**config.mk**
```make
export PLATFORM = asap7
export DESIGN_NAME = fifo_wr_arbiter
export DESIGN_NICKNAME = d
export VERILOG_FILES = /design/src/rtl/fifo_wr_arbiter.sv
export SDC_FILE = /design/constraint.sdc
export NUM_CORES = 1
export LEC_CHECK = 0
export CAP_MARGIN = 0
export CORE_MARGIN = 1.5
export CORE_UTILIZATION = 45
export CORNER = TC
export CTS_CLUSTER_DIAMETER = 30
export DETAILED_ROUTE_END_ITERATION = 10
export DONT_BUFFER_PORTS = 1
export GPL_TIMING_DRIVEN = 0
export PLACE_DENSITY_LB_ADDON = 0.05
export SYNTH_ARGS = -nofsm -noshare
export SYNTH_HDL_FRONTEND = slang
export SYNTH_SLANG_ARGS = --single-unit
export TNS_END_PERCENT = 5
```
**constraint.sdc**
```tcl
# times in ps, capacitances in fF
create_clock -name wclk -period 390 [get_ports wclk]
set_clock_uncertainty 5 [all_clocks]
set_input_delay 78 -clock wclk [delete_from_list [all_inputs] [get_ports wclk]]
set_output_delay 78 -clock wclk [all_outputs]
set_load 0.5 [all_outputs]
```
**src/rtl/fifo_wr_arbiter.sv**
```systemverilog
// Purpose : round-robin share of the async FIFO write port across NUM_REQ requesters, plus fill level.
// Latency : zero cycles valid->write (combinational grant); almost_full registered one cycle after level.
// Backpressure: fifo_full blocks every transfer and freezes arbitration state; req_ready is one-hot or zero.
// Optional packet locking is built when WR_ARB_PKT_LOCK_EN is defined; otherwise arbitration is per word.
module fifo_wr_arbiter #(
    parameter int NUM_REQ      = 4,
    parameter int DATA_WIDTH   = 8,
    parameter int PTR_WIDTH    = 3,
    parameter int AFULL_THRESH = 6,
    localparam int IDW         = $clog2(NUM_REQ)
) (
    input  logic                          wclk,
    input  logic                          wrst_n,
    input  logic [NUM_REQ-1:0]            req_valid,
    input  logic [NUM_REQ*DATA_WIDTH-1:0] req_data,
    input  logic [NUM_REQ-1:0]            req_last,
    output logic [NUM_REQ-1:0]            req_ready,
    input  logic                          fifo_full,
    input  logic [PTR_WIDTH:0]            b_wptr,
    input  logic [PTR_WIDTH:0]            g_rptr_sync,
    output logic                          fifo_w_en,
    output logic [DATA_WIDTH-1:0]         fifo_wdata,
    output logic [IDW-1:0]                grant_id,
    output logic [PTR_WIDTH:0]            level,
    output logic                          almost_full
);

    // One extra bit so rr_ptr + offset never overflows before the modulo fold.
    localparam logic [IDW:0]       NREQ_W = (IDW+1)'(NUM_REQ);
    localparam logic [IDW:0]       ONE_W  = (IDW+1)'(1);
    localparam logic [PTR_WIDTH:0] AFT_W  = (PTR_WIDTH+1)'(AFULL_THRESH);

    typedef enum logic {
        IDLE   = 1'b0,
        LOCKED = 1'b1
    } state_t;

    state_t         state;
    logic [IDW-1:0] rr_ptr;
    logic [IDW-1:0] sel_idle;
    logic [IDW-1:0] sel;
    logic [IDW-1:0] sel_next;
    logic [IDW:0]   cand;
    logic [IDW:0]   nxt;
    logic           found;
    logic [PTR_WIDTH:0] rptr_bin;

    // Round-robin search: first valid requester starting at rr_ptr, wrapping modulo NUM_REQ.
    always_comb begin
        sel_idle = rr_ptr;
        found    = 1'b0;
        cand     = '0;
        for (int i = 0; i < NUM_REQ; i++) begin
            cand = {1'b0, rr_ptr} + i[IDW:0];
            if (cand >= NREQ_W) begin
                cand = cand - NREQ_W;
            end
            if (!found && req_valid[cand[IDW-1:0]]) begin
                sel_idle = cand[IDW-1:0];
                found    = 1'b1;
            end
        end
    end

    // A locked owner keeps the port even while it is not presenting a word.
    always_comb begin
        sel = (state == LOCKED) ? grant_id : sel_idle;
    end

    // Pointer that makes the requester after the winner first in line next time.
    always_comb begin
        nxt = {1'b0, sel} + ONE_W;
        if (nxt == NREQ_W) begin
            nxt = '0;
        end
        sel_next = nxt[IDW-1:0];
    end

    assign fifo_w_en  = req_valid[sel] & ~fifo_full;
    assign fifo_wdata = req_data[int'(sel)*DATA_WIDTH +: DATA_WIDTH];

    // Only the selected requester sees ready, and only when its word is actually written.
    always_comb begin
        req_ready = '0;
        if (fifo_w_en) begin
            req_ready[sel] = 1'b1;
        end
    end

`ifdef WR_ARB_PKT_LOCK_EN
    // Packet-lock FSM: a non-last word claims the port until the owner's last word goes through.
    always_ff @(posedge wclk or negedge wrst_n) begin
        if (!wrst_n) begin
            state    <= IDLE;
            rr_ptr   <= '0;
            grant_id <= '0;
        end else if (fifo_w_en) begin
            case (state)
                IDLE: begin
                    grant_id <= sel;
                    if (req_last[sel]) begin
                        rr_ptr <= sel_next;
                    end else begin
                        state <= LOCKED;
                    end
                end
                LOCKED: begin
                    if (req_last[sel]) begin
                        state  <= IDLE;
                        rr_ptr <= sel_next;
                    end
                end
                default: state <= IDLE;
            endcase
        end
    end
`else
    // Packet boundaries do not matter in per-word arbitration.
    logic unused_last;
    assign unused_last = ^req_last;

    // Per-word round-robin: every transfer records the winner and moves priority past it.
    always_ff @(posedge wclk or negedge wrst_n) begin
        if (!wrst_n) begin
            state    <= IDLE;
            rr_ptr   <= '0;
            grant_id <= '0;
        end else if (fifo_w_en) begin
            state    <= IDLE;
            grant_id <= sel;
            rr_ptr   <= sel_next;
        end
    end
`endif

    // Gray-to-binary of the synchronized read pointer by prefix XOR from the MSB down.
    always_comb begin
        rptr_bin            = '0;
        rptr_bin[PTR_WIDTH] = g_rptr_sync[PTR_WIDTH];
        for (int i = PTR_WIDTH - 1; i >= 0; i--) begin
            rptr_bin[i] = rptr_bin[i+1] ^ g_rptr_sync[i];
        end
    end

    // Extra pointer bit makes the modulo subtraction correct across wrap-around.
    assign level = b_wptr - rptr_bin;

    // Registered threshold flag keeps the requester-facing timing path short.
    always_ff @(posedge wclk or negedge wrst_n) begin
        if (!wrst_n) begin
            almost_full <= 1'b0;
        end else begin
            almost_full <= (level >= AFT_W);
        end
    end

endmodule

```
**asap7_excerpts/config.mk**
```make
# Excerpt of asap7/config.mk
# The design's config.mk overrides what is set with ?=.
export DONT_USE_CELLS          = *x1p*_ASAP7* *xp*_ASAP7*
export DONT_USE_CELLS          += SDF* ICG*
export MIN_ROUTING_LAYER       ?= M2
export MIN_CLK_ROUTING_LAYER   ?= M4
export MAX_ROUTING_LAYER       ?= M7
```
**asap7_excerpts/tech.lef**
```lef
# Excerpt of asap7/lef/asap7_tech_1x_201209.lef
LAYER M1
  TYPE ROUTING ;
  DIRECTION VERTICAL ;
  PITCH 0.036 ;
  WIDTH 0.018 ;
END M1
LAYER M2
  TYPE ROUTING ;
  DIRECTION HORIZONTAL ;
  WIDTH 0.018 ;
  PITCH 0.045 0.036 ;
END M2
LAYER M3
  TYPE ROUTING ;
  DIRECTION VERTICAL ;
  PITCH 0.036 ;
  WIDTH 0.018 ;
END M3
LAYER M4
  TYPE ROUTING ;
  DIRECTION HORIZONTAL ;
  PITCH 0.048 ;
  WIDTH 0.024 ;
END M4
LAYER M5
  TYPE ROUTING ;
  DIRECTION VERTICAL ;
  PITCH 0.048 ;
  WIDTH 0.024 ;
END M5
LAYER M6
  TYPE ROUTING ;
  DIRECTION HORIZONTAL ;
  PITCH 0.064 ;
  WIDTH 0.032 ;
END M6
LAYER M7
  TYPE ROUTING ;
  DIRECTION VERTICAL ;
  PITCH 0.064 ;
  WIDTH 0.032 ;
  TYPE ROUTING ;
  DIRECTION VERTICAL ;
END M7
# Excerpt of asap7/lef/asap7sc7p5t_28_R_1x_220121a.lef
SITE asap7sc7p5t
  CLASS CORE ;
  SIZE 0.054 BY 0.270 ;
END asap7sc7p5t
```
**asap7_excerpts/setRC.tcl**
```tcl
# Excerpt of asap7/setRC.tcl
# Resistance in kohm and capacitance in fF, per um of wire. Final timing uses extracted values instead.
set_layer_rc -layer M2 -resistance 4.62311E-02 -capacitance 1.84542E-01
set_layer_rc -layer M3 -resistance 3.63251E-02 -capacitance 1.53955E-01
set_layer_rc -layer M4 -resistance 2.03083E-02 -capacitance 1.89434E-01
set_layer_rc -layer M5 -resistance 1.93005E-02 -capacitance 1.71593E-01
set_layer_rc -layer M6 -resistance 1.18619E-02 -capacitance 1.76146E-01
set_layer_rc -layer M7 -resistance 1.25311E-02 -capacitance 1.47030E-01
set_wire_rc -signal -resistance 3.23151E-02 -capacitance 1.73323E-01
set_wire_rc -clock -resistance 5.13971E-02 -capacitance 1.44549E-01
```
**asap7_excerpts/cells.lib**
```liberty
/* Parts of the Liberty data used for synthesis and timing (excerpt, values as in the source). It
   holds, for a selection of cell families, the type with the most instances after synthesis (run
   1). Some cells of the worst setup path after synthesis (run 1) are included. Delay tables are
   given for some arcs of that path. Where several tables fit an arc's edges, the slowest sets its
   delay; tables that set no delay on this path are left out. Further tables are examples, with
   their first few index points only. All files have the units and conditions of the first.
   Everything else is left out. */
/* asap7/lib/NLDM/asap7sc7p5t_AO_RVT_TT_nldm_211120.lib.gz */
library (asap7sc7p5t_AO_RVT_TT_nldm_211120) {
  delay_model : table_lookup;
  capacitive_load_unit (1,ff);
  leakage_power_unit : "1pW";
  time_unit : "1ps";
  voltage_unit : "1V";
  nom_temperature : 25;
  nom_voltage : 0.7;
  operating_conditions (PVT_0P7V_25C) {
    process : 1;
    temperature : 25;
    voltage : 0.7;
  }
  power_lut_template (power_template_7x7_x1) {
    variable_1 : input_transition_time;
    variable_2 : total_output_net_capacitance;
  }
  cell (AOI21x1_ASAP7_75t_R) {
    area : 0.11664;
    leakage_power () {
      value : 126.959;
    }
    pin (Y) {
      direction : output;
      function : "(!A1 * !B) + (!A2 * !B)";
      internal_power () {
        related_pin : "B";
        when : "(!A1 * !A2)";
        rise_power (power_template_7x7_x1) {
          index_1 ("5, 10");
          index_2 ("0.36, 0.72, 1.44");
          values ( \
            "0.253657, 0.257604, 0.26242", \
            "0.247912, 0.252821, 0.257262" \
          );
        }
      }
    }
    pin (A1) {
      direction : input;
      capacitance : 1.11252;
    }
    pin (A2) {
      direction : input;
      capacitance : 0.963289;
    }
    pin (B) {
      direction : input;
      capacitance : 1.13437;
    }
  }
}
/* asap7/lib/NLDM/asap7sc7p5t_INVBUF_RVT_TT_nldm_220122.lib.gz */
library (asap7sc7p5t_INVBUF_RVT_TT_nldm_211120) {
  cell (INVx1_ASAP7_75t_R) {
    area : 0.04374;
    leakage_power () {
      value : 51.1588;
    }
    pin (Y) {
      direction : output;
      function : "!A";
    }
    pin (A) {
      direction : input;
      capacitance : 0.619928;
    }
  }
}
/* asap7/lib/NLDM/asap7sc7p5t_OA_RVT_TT_nldm_211120.lib.gz */
library (asap7sc7p5t_OA_RVT_TT_nldm_211120) {
  power_lut_template (power_template_7x7_x1) {
    variable_1 : input_transition_time;
    variable_2 : total_output_net_capacitance;
  }
  cell (OA211x2_ASAP7_75t_R) {
    area : 0.11664;
    leakage_power () {
      value : 158.446;
    }
    pin (Y) {
      direction : output;
      function : "(A1 * B * C) + (A2 * B * C)";
      internal_power () {
        related_pin : "C";
        when : "(!A1 * A2 * B)";
        rise_power (power_template_7x7_x1) {
          index_1 ("5, 10, 20");
          index_2 ("1.44, 2.88");
          values ( \
            "0.182451, 0.188444", \
            "0.18054, 0.186668", \
            "0.179179, 0.184837" \
          );
        }
      }
    }
    pin (A1) {
      direction : input;
      capacitance : 0.488092;
    }
    pin (A2) {
      direction : input;
      capacitance : 0.516908;
    }
    pin (B) {
      direction : input;
      capacitance : 0.393812;
    }
    pin (C) {
      direction : input;
      capacitance : 0.404454;
    }
  }
}
/* asap7/lib/NLDM/asap7sc7p5t_SIMPLE_RVT_TT_nldm_211120.lib.gz */
library (asap7sc7p5t_SIMPLE_RVT_TT_nldm_211120) {
  lu_table_template (delay_template_7x7_x1) {
    variable_1 : input_net_transition;
    variable_2 : total_output_net_capacitance;
  }
  cell (FAx1_ASAP7_75t_R) {
    area : 0.20412;
    pin (CON) {
      direction : output;
      function : "(!A * !B) + (!A * !CI) + (!B * !CI)";
      timing () {
        related_pin : "CI";
        timing_sense : negative_unate;
        timing_type : combinational;
        when : "(A * !B)";
        cell_fall (delay_template_7x7_x1) {
          index_1 ("5, 10, 20, 40, 80, 160, 320");
          index_2 ("0.72, 1.44, 2.88, 5.76, 11.52, 23.04, 46.08");
          values ( \
            "14.1164, 18.3907, 26.7797, 43.4338, 76.6163, 142.876, 275.386", \
            "15.781, 20.0678, 28.4641, 45.1133, 78.242, 144.532, 277.067", \
            "18.8853, 23.1991, 31.6901, 48.2413, 81.5051, 147.708, 280.161", \
            "24.4416, 29.6789, 38.1638, 54.9147, 88.1026, 154.165, 286.558", \
            "31.9266, 38.7484, 50.0536, 68.5818, 101.608, 168.002, 300.428", \
            "41.321, 50.6733, 65.5858, 90.7151, 128.481, 194.464, 326.891", \
            "53.2781, 65.7191, 86.0098, 119.375, 171.071, 249.173, 382.006" \
          );
        }
      }
    }
    pin (SN) {
      direction : output;
      function : "(A * B * !CI) + (A * !B * CI) + (!A * B * CI) + (!A * !B * !CI)";
    }
    pin (A) {
      direction : input;
      capacitance : 1.82696;
    }
    pin (B) {
      direction : input;
      capacitance : 1.99671;
    }
    pin (CI) {
      direction : input;
      capacitance : 1.49446;
    }
  }
  cell (XNOR2x2_ASAP7_75t_R) {
    area : 0.16038;
    pin (Y) {
      direction : output;
      function : "(A * B) + (!A * !B)";
      timing () {
        related_pin : "A";
        timing_sense : negative_unate;
        timing_type : combinational;
        when : "!B";
        cell_rise (delay_template_7x7_x1) {
          index_1 ("5, 10, 20, 40, 80, 160, 320");
          index_2 ("1.44, 2.88, 5.76, 11.52, 23.04, 46.08, 92.16");
          values ( \
            "28.9337, 32.2517, 38.2546, 49.8189, 72.6851, 118.278, 209.394", \
            "30.276, 33.5852, 39.6059, 51.1662, 74.0161, 119.601, 210.722", \
            "32.8098, 36.1155, 42.1273, 53.6845, 76.5503, 122.143, 213.258", \
            "36.9053, 40.2208, 46.2383, 57.7968, 80.6537, 126.248, 217.367", \
            "42.6232, 45.9272, 51.9456, 63.5697, 86.4447, 132.03, 223.129", \
            "50.4936, 53.8069, 59.8415, 71.4536, 94.323, 139.968, 231.065", \
            "61.3151, 64.664, 70.7141, 82.2829, 105.116, 150.627, 241.484" \
          );
        }
      }
    }
    pin (A) {
      direction : input;
      capacitance : 0.972655;
    }
    pin (B) {
      direction : input;
      capacitance : 0.940348;
    }
  }
}
```
Yosys cells after proc, flatten, opt, wreduce, memory -nomap -nowiden
Cells that the tools add are included.

word-level totals
  register bits after elaboration = 5
  memories = 0
  input port bits = 51
  word-level logic and storage cells = 62
  memory bits (writable) = 0
  bits in latches = 0
  bits in read-only memories = 0
  output and inout bits = 20

operators by class
  bitwise operators = 5
  div/mod/pow operators = 0
  multipliers = 0
  reduce and logical (&&, ||, !) cells = 7
  $add $sub $neg = 9
  equality and inequality tests = 1
  shifts and indexed selects = 1
  $lt $le $gt $ge = 11
  muxes and demuxes = 25

operators with widths
  cell                                                         count
  indexed part select 32 x 6 -> 8 bit                          1
  2-to-1 mux 2 bit                                             9
  less-than comparator 2 x 3 -> 1 bit (second input constant)  5
  binary-select mux 1 bit (select 2 bit)                       5
  >= comparator 3 bit (second input constant)                  3
  2-to-1 mux 1 bit                                             9
  subtractor 2 x 1 -> 2 bit (second input constant)            4
  adder 2 x 1 -> 3 bit (second input constant)                 2
  adder 2 x 2 -> 3 bit (second input constant)                 2
  >= comparator 4 x 3 -> 1 bit (second input constant)         1
  logical AND 1 bit                                            4
  2-to-1 mux 4 bit                                             1
  subtractor 4 bit                                             1
  == test 3 bit (second input constant)                        1
  >= comparator 2 x 3 -> 1 bit (second input constant)         1
  logical NOT 1 bit                                            3
  bitwise XOR 1 bit                                            3
  demux 1 bit (select 2 bit)                                   1
  >= comparator 2 x 1 -> 1 bit (second input constant)         1
  bitwise AND 1 bit                                            1
  NOT 1 bit                                                    1

Longest topological paths before layout
Gate-level depths: netlist (run 1).

  depth after elaboration = 19
  gate-level depth with buffers = 10
  depth with buffers taken out = 10

Least setup slack after synthesis (run 1)
No wires, ideal clock.

  path type = input to output
  start = input port g_rptr_sync[3]
  end = output port level[2]
  path buffers = 0
  stages on the path = 8
  data required time = 307.0 ps
  arrival time = 307.7 ps
  path slack = -0.7 ps
  path through = XNOR2x2 XNOR2x2 INVx1 XNOR2x2 NOR2x1 FAx1 XNOR2x2 XNOR2x2

on the way
  word-level cells in the longest chain between the ends = 4

ends and longest elaborated chain
  item                             RTL line  text
  start, declared                  20        input logic [PTR_WIDTH:0] g_rptr_sync,
  bitwise XOR 1 bit *              141       rptr_bin[i] = rptr_bin[i+1] ^ g_rptr_sync[i];
  bitwise XOR 1 bit (2 in series)  141
  subtractor 4 bit *               146       assign level = b_wptr - rptr_bin;
  end, declared                    24        output logic [PTR_WIDTH:0] level,

Mark *: on every way between the ends. The rest lies on a longest branch, timed or not.

Worst setup path after layout (run 1)
Same ends and word-level chain as after synthesis.

Cells and area after synthesis (run 1), for the excerpt's cell types
instances and area
  cell                           count  total area (um^2)
  OA211x2                        19     2.216
  AOI21x1                        18     2.100
  INVx1                          11     0.481
  XNOR2x2                        7      1.123
  FAx1                           1      0.204
  types not in the excerpt (24)  59     8.267
  all cells                      115    14.390

Slew, load and delay along the worst setup path after synthesis (run 1)
No wires, ideal clock.

start of the path
  path type = input to output
  arrival at the input port = 78.0 ps

arc by arc
  cell     timing arc  edge in and out  slew at the input (ps)  output load (fF)  cell delay (ps)  arrival at the output (ps)
  XNOR2x2  A -> Y      fall -> rise     0.0                     3.42              32.0             110.0
  XNOR2x2  B -> Y      rise -> fall     20.8                    1.14              37.6             147.7
  INVx1    A -> Y      fall -> rise     11.0                    2.94              17.9             165.6
  XNOR2x2  B -> Y      rise -> fall     28.2                    1.85              40.9             206.5
  NOR2x1   B -> Y      fall -> rise     13.4                    1.49              14.0             220.5
  FAx1     CI -> CON   rise -> fall     18.5                    0.84              19.1             239.6
  XNOR2x2  B -> Y      fall -> rise     27.0                    0.94              33.3             272.9
  XNOR2x2  B -> Y      rise -> fall     11.0                    1.03              34.8             307.7

end of the path
  arrival time = 307.7 ps
  data required time = 307.0 ps
  path slack = -0.7 ps

==> metrics.log, run 1 <==
[metrics] RSZ-0062 raised after global routing: yes
[metrics] Starting DRT DRC Count: 26
[metrics] main combinational cell family by area after synthesis: compound AO/OA/AOI/OAI gates
[metrics] vias: 1,130
[metrics] clock slew seen by the registers of the worst setup and hold paths: 12 ps
[metrics] Synth async-reset ratio: 100%
[metrics] total wirelength of the detailed-routed design: 358 um
[metrics] post-route non-filler standard cell count: 164
[metrics] Worst-Skew Late Latency: 36 ps
[metrics] category of the critical setup timing path: primary input to primary output
[metrics] power density of the placed cells: 12,400 nW/um^2
[metrics] number of vias per cell: 6.89
[metrics] actual slew at the worst max-slew pin: 94.3 ps
[metrics] TritonCTS clock tree: done
[metrics] Unique masters post-synth: 29
[metrics] net total in the final layout: 177
[metrics] total core area: 30.3 um^2
[metrics] number of max-capacitance violations reported: 0
[metrics] Slew Limit Fails: 0
[metrics] crit-path max FO: 5
[metrics] number of endpoints with negative hold slack in the final report: 0
[metrics] count of buffers inserted at the top-level ports: 0
[metrics] Total Die Area: 74.9 um^2
[metrics] hold_buf cts: 0
[metrics] Fill cells: 167
[metrics] Site Rows: 20
[metrics] die boundary width: 8.65 um
[metrics] XOR/XNOR share of the synthesized area: 8.92%
[metrics] Die Y: 8.65 um
[metrics] launch point of the worst reg-to-reg path: rr_ptr[1]
[metrics] Startpoint Class: primary input
[metrics] area of the mapped netlist: 14.4 um^2
[metrics] Warnings, synthesis: 1
[metrics] Setup WS pre-CTS: 0.834 ps
[metrics] fraction of the mapped netlist area in adder cells: 1.42%
[metrics] final clock period utilization by the worst path: 99.7%
[metrics] r2r setup slk: 107 ps
[metrics] Max Fclk: 2.57 GHz
[metrics] router iterations before antenna repair: 2
[metrics] share of cells above drive strength 1: 43.5%
[metrics] flops & latches, synth: 5
[metrics] depth of the CTS H-tree: 1
[metrics] predominant post-synthesis flop cell: DFFASRHQNx1_ASAP7_75t_R
[metrics] critical path arrival: 306 ps
[metrics] synthesized instance count: 115
[metrics] clock root buffer: BUFx2_ASAP7_75t_R
[metrics] compound-cell area share of the yosys netlist: 47.8%
[metrics] worst reg2reg path depth: 7
[metrics] Worst Path Required: 307 ps
[metrics] fraction of the mapped netlist area in simple logic gates: 16.5%
[metrics] final count of negative-setup-slack endpoints: 0
[metrics] relative slew slack: 70.5%
[metrics] grt total ovfl: 0
[metrics] initial core utilization: 47.5%
[metrics] worst min-delay path class: primary input to async pin
[metrics] number of top-level pins: 71
[metrics] status: complete, no violations
[metrics] first-pass GRT wire length: 571 um
[metrics] WL per Instance: 2.18 um
[metrics] r2r endpoint: grant_id[1]
[metrics] largest net degree at the start of global routing: 11
[metrics] mean instance size in the synthesized netlist: 0.125 um^2
[metrics] sequential fraction of the synthesis area: 13.2%
[metrics] Routability Congestion: 0.525
[metrics] TritonCTS Buffers: 3
[metrics] multi-input logic area: 10.8 um^2
[metrics] sequential cell area: 1.90 um^2
[metrics] Setup WS post-layout: 1.31 ps
[metrics] diode count: 0
[metrics] number of global-route vias before repair: 1,105
[metrics] Lkg Pwr: 10.9 nW
[metrics] TritonCTS Sinks: 5
[metrics] clk buf depth: 2
[metrics] endpoint class of the critical path: primary output
[metrics] Max IR drop VDD: 0.00542 V
[metrics] Routed Antenna Nets: 0
[metrics] area growth from synthesis to final layout: 12.8%
[metrics] dpl hpwl: 318 um
[metrics] dpl cells: 159
[metrics] overall routing resource usage: 5.79%
[metrics] Tmin final: 389 ps
[metrics] number of DRC violations after detailed routing: 0
## where the power goes
part	total [mW]	internal, mW	switching, mW
Clock	0.0163	0.0102	0.00603
Sequential	0.0263	0.0230	0.00330
Combinational	0.159	0.0758	0.0836
Total	0.202	0.109	0.0929
## worst max-delay path by stage
stage,startpoint,to,slack [ps]
6_report,g_rptr_sync[3],level[2],1
5_1_grt,g_rptr_sync[3],level[2],-6
4_1_cts,g_rptr_sync[3],level[2],0.2
3_5_place_dp,g_rptr_sync[3],level[2],0.8
3_3_place_gp,g_rptr_sync[3],level[2],0.8
2_1_floorplan,g_rptr_sync[3],level[2],7
## through the flow
stage	hold slack (ps)	util [%]	TNS, ps	area [um^2]	total power [mW]
final	12.5	53.5	0	16.2	0.202
after global routing	9.28	53.5	-5.61	16.2	0.214
after CTS	12.7	52.9	0	16.0	0.200
after detailed placement	52.0	51.9	0	15.7	0.183
after global placement	51.9	51.9	0	15.7	0.182
after floorplan	50.0	-	0	14.6	0.168
## cells in the mapped netlist (all sizes together), types with 4 or more instances
cell type	n	area share (%)
OA211	19	15
AOI21	18	15
BUF	11	8.5
INV	11	3.3
AOI211	8	9.7
XNOR2	7	7.8
DFFASRHQN	5	13
NOR2	5	3.9
NAND2	4	2.4
OR3	4	2.5
## sequential cells by signal, summed over array words and instances, names as in the netlist
name         count
grant_id         2
almost_full      1
rr_ptr           2
## layer usage
layer / up-vias / track usage (%) / routed length [um]
M1: 432 / - / -
M5: 0 / 3.60 / 39
M7: - / 0 / 0
M2: 560 / 10.7 / 103
M3: 99 / 9.82 / 153
M4: 39 / 4.83 / 62
M6: 0 / 0 / 0
## cell families (layout without fill, tap and decap cells)
logic type | count (synthesis) | in the layout
adder cells (fa/ha/maj) | 1 | 1
AO/OA/AOI/OAI | 55 | 55
AND/OR/NAND/NOR | 23 | 23
buffers and inverters | 22 | 27
XOR/XNOR | 8 | 8
flip-flops | 5 | 5
other | 1 | 5
## critical path: stages
cell and delay, ps:
XNOR2x2_ASAP7_75t_R 33, XNOR2x2_ASAP7_75t_R 40, INVx2_ASAP7_75t_R 13, XNOR2x2_ASAP7_75t_R 39, NOR2x1_ASAP7_75t_R 14, FAx1_ASAP7_75t_R 19, XNOR2x2_ASAP7_75t_R 33, XNOR2x2_ASAP7_75t_R 36
## layout by cell type (no fill, tap or decap), drive strengths merged, types with 2 or more instances in the layout
cell,synthesis,routed
NAND2,4,4
OR4,3,3
INV,11,11
BUF,11,16
AOI211,8,8
AO21,3,3
OR3,4,4
AND2,2,2
AND3,3,3
XNOR2,7,7
OA211,19,19
TIEHI,1,5
OAI21,3,3
AOI21,18,18
NOR2,5,5
OA21,2,2
DFFASRHQN,5,5
## what timing repair did
| item | CTS | global route |
|---|---|---|
| resized for setup | 0 | 2 |
| setup buffers | 0 | 1 |
| endpoints found under the setup margin | 0 | 12 |
## area by class of cell
class                      count  area share, %
clock buffer                   4           1.80
inverter                      11           3.05
timing repair buffer           1          0.898
multi-input combinational     87           66.3
tie                            5           1.35
sequential                     5           11.7
tap                           40           7.19
buffer                        11           7.73
Power figures use the tool's default switching activity.
==> inputs of run 2 (changes only) <==
--- a/config.mk
+++ b/config.mk
@@ -14,6 +14,7 @@
 export DONT_BUFFER_PORTS = 1
 export GPL_TIMING_DRIVEN = 0
 export PLACE_DENSITY_LB_ADDON = 0.05
+export REMOVE_ABC_BUFFERS = 1
 export SYNTH_ARGS = -nofsm -noshare
 export SYNTH_HDL_FRONTEND = slang
 export SYNTH_SLANG_ARGS = --single-unit
==> run 2 against run 1 <==
Compared with the run above: flip-flop and latch count stayed put; core utilization is 0.72 points lower; final cell count stayed put; largest power group unchanged; highest routed layer unchanged.
==> metrics.log, run 2 (synthesis gave the netlist of run 1 again) <==
[metrics] TritonCTS clock tree: done
[metrics] Worst-Skew Late Latency: 35 ps (about the same)
[metrics] clk buf depth: 2 (unchanged)
[metrics] category of the critical setup timing path: primary input to primary output
[metrics] total wirelength of the detailed-routed design: 376 um (+5.0%)
[metrics] critical path arrival: 306 ps (about the same)
[metrics] count of buffers inserted at the top-level ports: 0 (unchanged)
[metrics] CP Cell Sequence: XNOR2x2, XNOR2x2, INVx2, XNOR2x2, NOR2x1, FAx1, XNOR2x2, XNOR2x2
[metrics] Worst Path Required: 307 ps (about the same)
[metrics] final count of negative-setup-slack endpoints: 0 (unchanged)
[metrics] Fill cells: 181 (+8.4%)
[metrics] clock slew seen by the registers of the worst setup and hold paths: 12 ps (about the same)
[metrics] number of endpoints with negative hold slack in the final report: 0 (unchanged)
[metrics] Routed Antenna Nets: 0 (unchanged)
[metrics] number of top-level pins: 71 (unchanged)
[metrics] number of DRC violations after detailed routing: 0 (unchanged)
[metrics] dpl hpwl: 289 um (-9.2%)
[metrics] post-route cell area: 16.0 um^2 (-1.3%)
[metrics] TritonCTS Sinks: 5 (unchanged)
[metrics] Crit path largest cell delay: 40 ps (about the same)
[metrics] relative slew slack: 63.5% (-7.1 points)
[metrics] Die Y: 8.65 um (unchanged)
[metrics] initial core utilization: 47.5% (unchanged)
[metrics] Placed Instance Area: 14.5 um^2 (-7.9%)
[metrics] number of vias per cell: 6.98 (+1.3%)
[metrics] number of max-capacitance violations reported: 0 (unchanged)
[metrics] depth of the CTS H-tree: 1 (unchanged)
[metrics] status: complete, no violations
[metrics] crit-path max FO: 5 (unchanged)
[metrics] grt total ovfl: 0 (unchanged)
[metrics] cell seen most often among critical-path stages: XNOR2x2_ASAP7_75t_R
[metrics] worst min-delay path class: primary input to async pin
[metrics] clock root buffer: BUFx2_ASAP7_75t_R
[metrics] Lkg Pwr: 10.5 nW (-3.3%)
[metrics] Total Die Area: 74.9 um^2 (unchanged)
[metrics] largest registers: grant_id: 2 flops, rr_ptr: 2 flops, almost_full: 1 flops
[metrics] die boundary width: 8.65 um (unchanged)
[metrics] Buf/Inv on CP: 1 (unchanged)
[metrics] total core area: 30.3 um^2 (unchanged)
[metrics] RSZ-0062 raised after global routing: yes
[metrics] Startpoint Class: primary input
[metrics] Routability Congestion: 0.525 (about the same)
[metrics] WL per Instance: 2.29 um (+5.0%)
[metrics] overall routing resource usage: 5.85% (+0.056 points)
[metrics] actual slew at the worst max-slew pin: 117 ps (+22.6 ps)
[metrics] critical path's top delay family: XOR/XNOR gates
[metrics] cell type of the slowest stage on the worst timing path: XNOR2x2_ASAP7_75t_R
[metrics] Max IR drop VDD: 0.00629 V (+16%)
[metrics] hold_buf cts: 0 (unchanged)
[metrics] diode count: 0 (unchanged)
[metrics] share of cells above drive strength 1: 43.5% (unchanged)
[metrics] top library cells by usage in the layout, fill and taps aside: OA211x2_ASAP7_75t_R, AOI21x1_ASAP7_75t_R, INVx1_ASAP7_75t_R, BUFx3_ASAP7_75t_R, AOI211x1_ASAP7_75t_R
[metrics] net total in the final layout: 177 (unchanged)
[metrics] setup_tns: 0 ps (unchanged)
[metrics] Starting DRT DRC Count: 21 (-19%)
[metrics] most common library cell in the layout ignoring fill and taps: OA211x2_ASAP7_75t_R
[metrics] router iterations before antenna repair: 3 (+1)
[metrics] power density of the placed cells: 12,500 nW/um^2 (+0.81%)
[metrics] number of global-route vias before repair: 1,148 (+3.9%)
[metrics] vias: 1,145 (+1.3%)
[metrics] area growth from synthesis to final layout: 11.2%
[metrics] endpoint class of the critical path: primary output
[metrics] final clock period utilization by the worst path: 99.7% (about the same)
[metrics] Tmin final: 389 ps (+0.167 ps)
[metrics] largest net degree at the start of global routing: 19 (+8)
[metrics] Slew Limit Fails: 0 (unchanged)
[metrics] first-pass GRT wire length: 582 um (+1.9%)
[metrics] Site Rows: 20 (unchanged)
[metrics] Max Fclk: 2.57 GHz (about the same)
[metrics] TritonCTS Buffers: 3 (unchanged)
[run 2: cell types whose count changed in the layout (fill, tap and decap cells not counted), sizes merged]
cell and change:
BUF -1, AO21 +1
[run 2: power breakdown]
part           switching (mW)  total (mW)  internal [mW]
Sequential            0.00497      0.0280         0.0230
Combinational          0.0826       0.157         0.0740
Clock                 0.00609      0.0163         0.0102
Total                  0.0936       0.201          0.107
[run 2: worst paths after layout]
path	slack, ps	end	cells past startpoint	start
setup / recovery	1	level[2]	8	g_rptr_sync[3]
min in group wclk	52	grant_id[0]	1	grant_id[0]
hold / removal	13	rr_ptr[0]	0	wrst_n
setup reg to reg	95	rr_ptr[1]	5	rr_ptr[1]
hold reg to reg	52	grant_id[0]	1	grant_id[0]
max in group asynchronous	355	rr_ptr[1]	0	wrst_n
[run 2: per-layer routing]
metal	global-route usage (%)	vias up	routed length (um)
M1	-	434	-
M2	10.7	584	121
M3	10.5	87	158
M4	3.38	40	47
M5	4.47	0	48
M6	0	0	0
M7	0	-	0
[run 2: stage by stage]
stage / std cells / worst slack [ps] / power (mW) / hold slack, ps / utilization, %
after floorplan: 108 / -36.5 / 0.145 / 50.0 / -
after global placement: 148 / -84.0 / 0.159 / 51.8 / 47.8
after global routing: 164 / -6.10 / 0.211 / 10.5 / 52.8
after detailed placement: 148 / -88.0 / 0.160 / 52.0 / 47.8
final: 164 / 1.14 / 0.201 / 12.8 / 52.8
after CTS: 163 / -0.491 / 0.200 / 12.7 / 52.3
[run 2: area by class of cell]
type / count / area, um^2 / area share, %
multi-input combinational: 88 / 10.9 / 67.9
sequential: 5 / 1.90 / 11.8
tap: 40 / 1.17 / 7.29
timing repair buffer: 11 / 1.08 / 6.74
inverter: 11 / 0.496 / 3.10
clock buffer: 4 / 0.292 / 1.82
tie: 5 / 0.219 / 1.37
[run 2: timing repair]
item | CTS | global route
pin swaps | 2 | 0
setup buffers | 10 | 1
cloned | 1 | 0
gates resized for setup | 3 | 0
endpoints found under the setup margin | 13 | 6
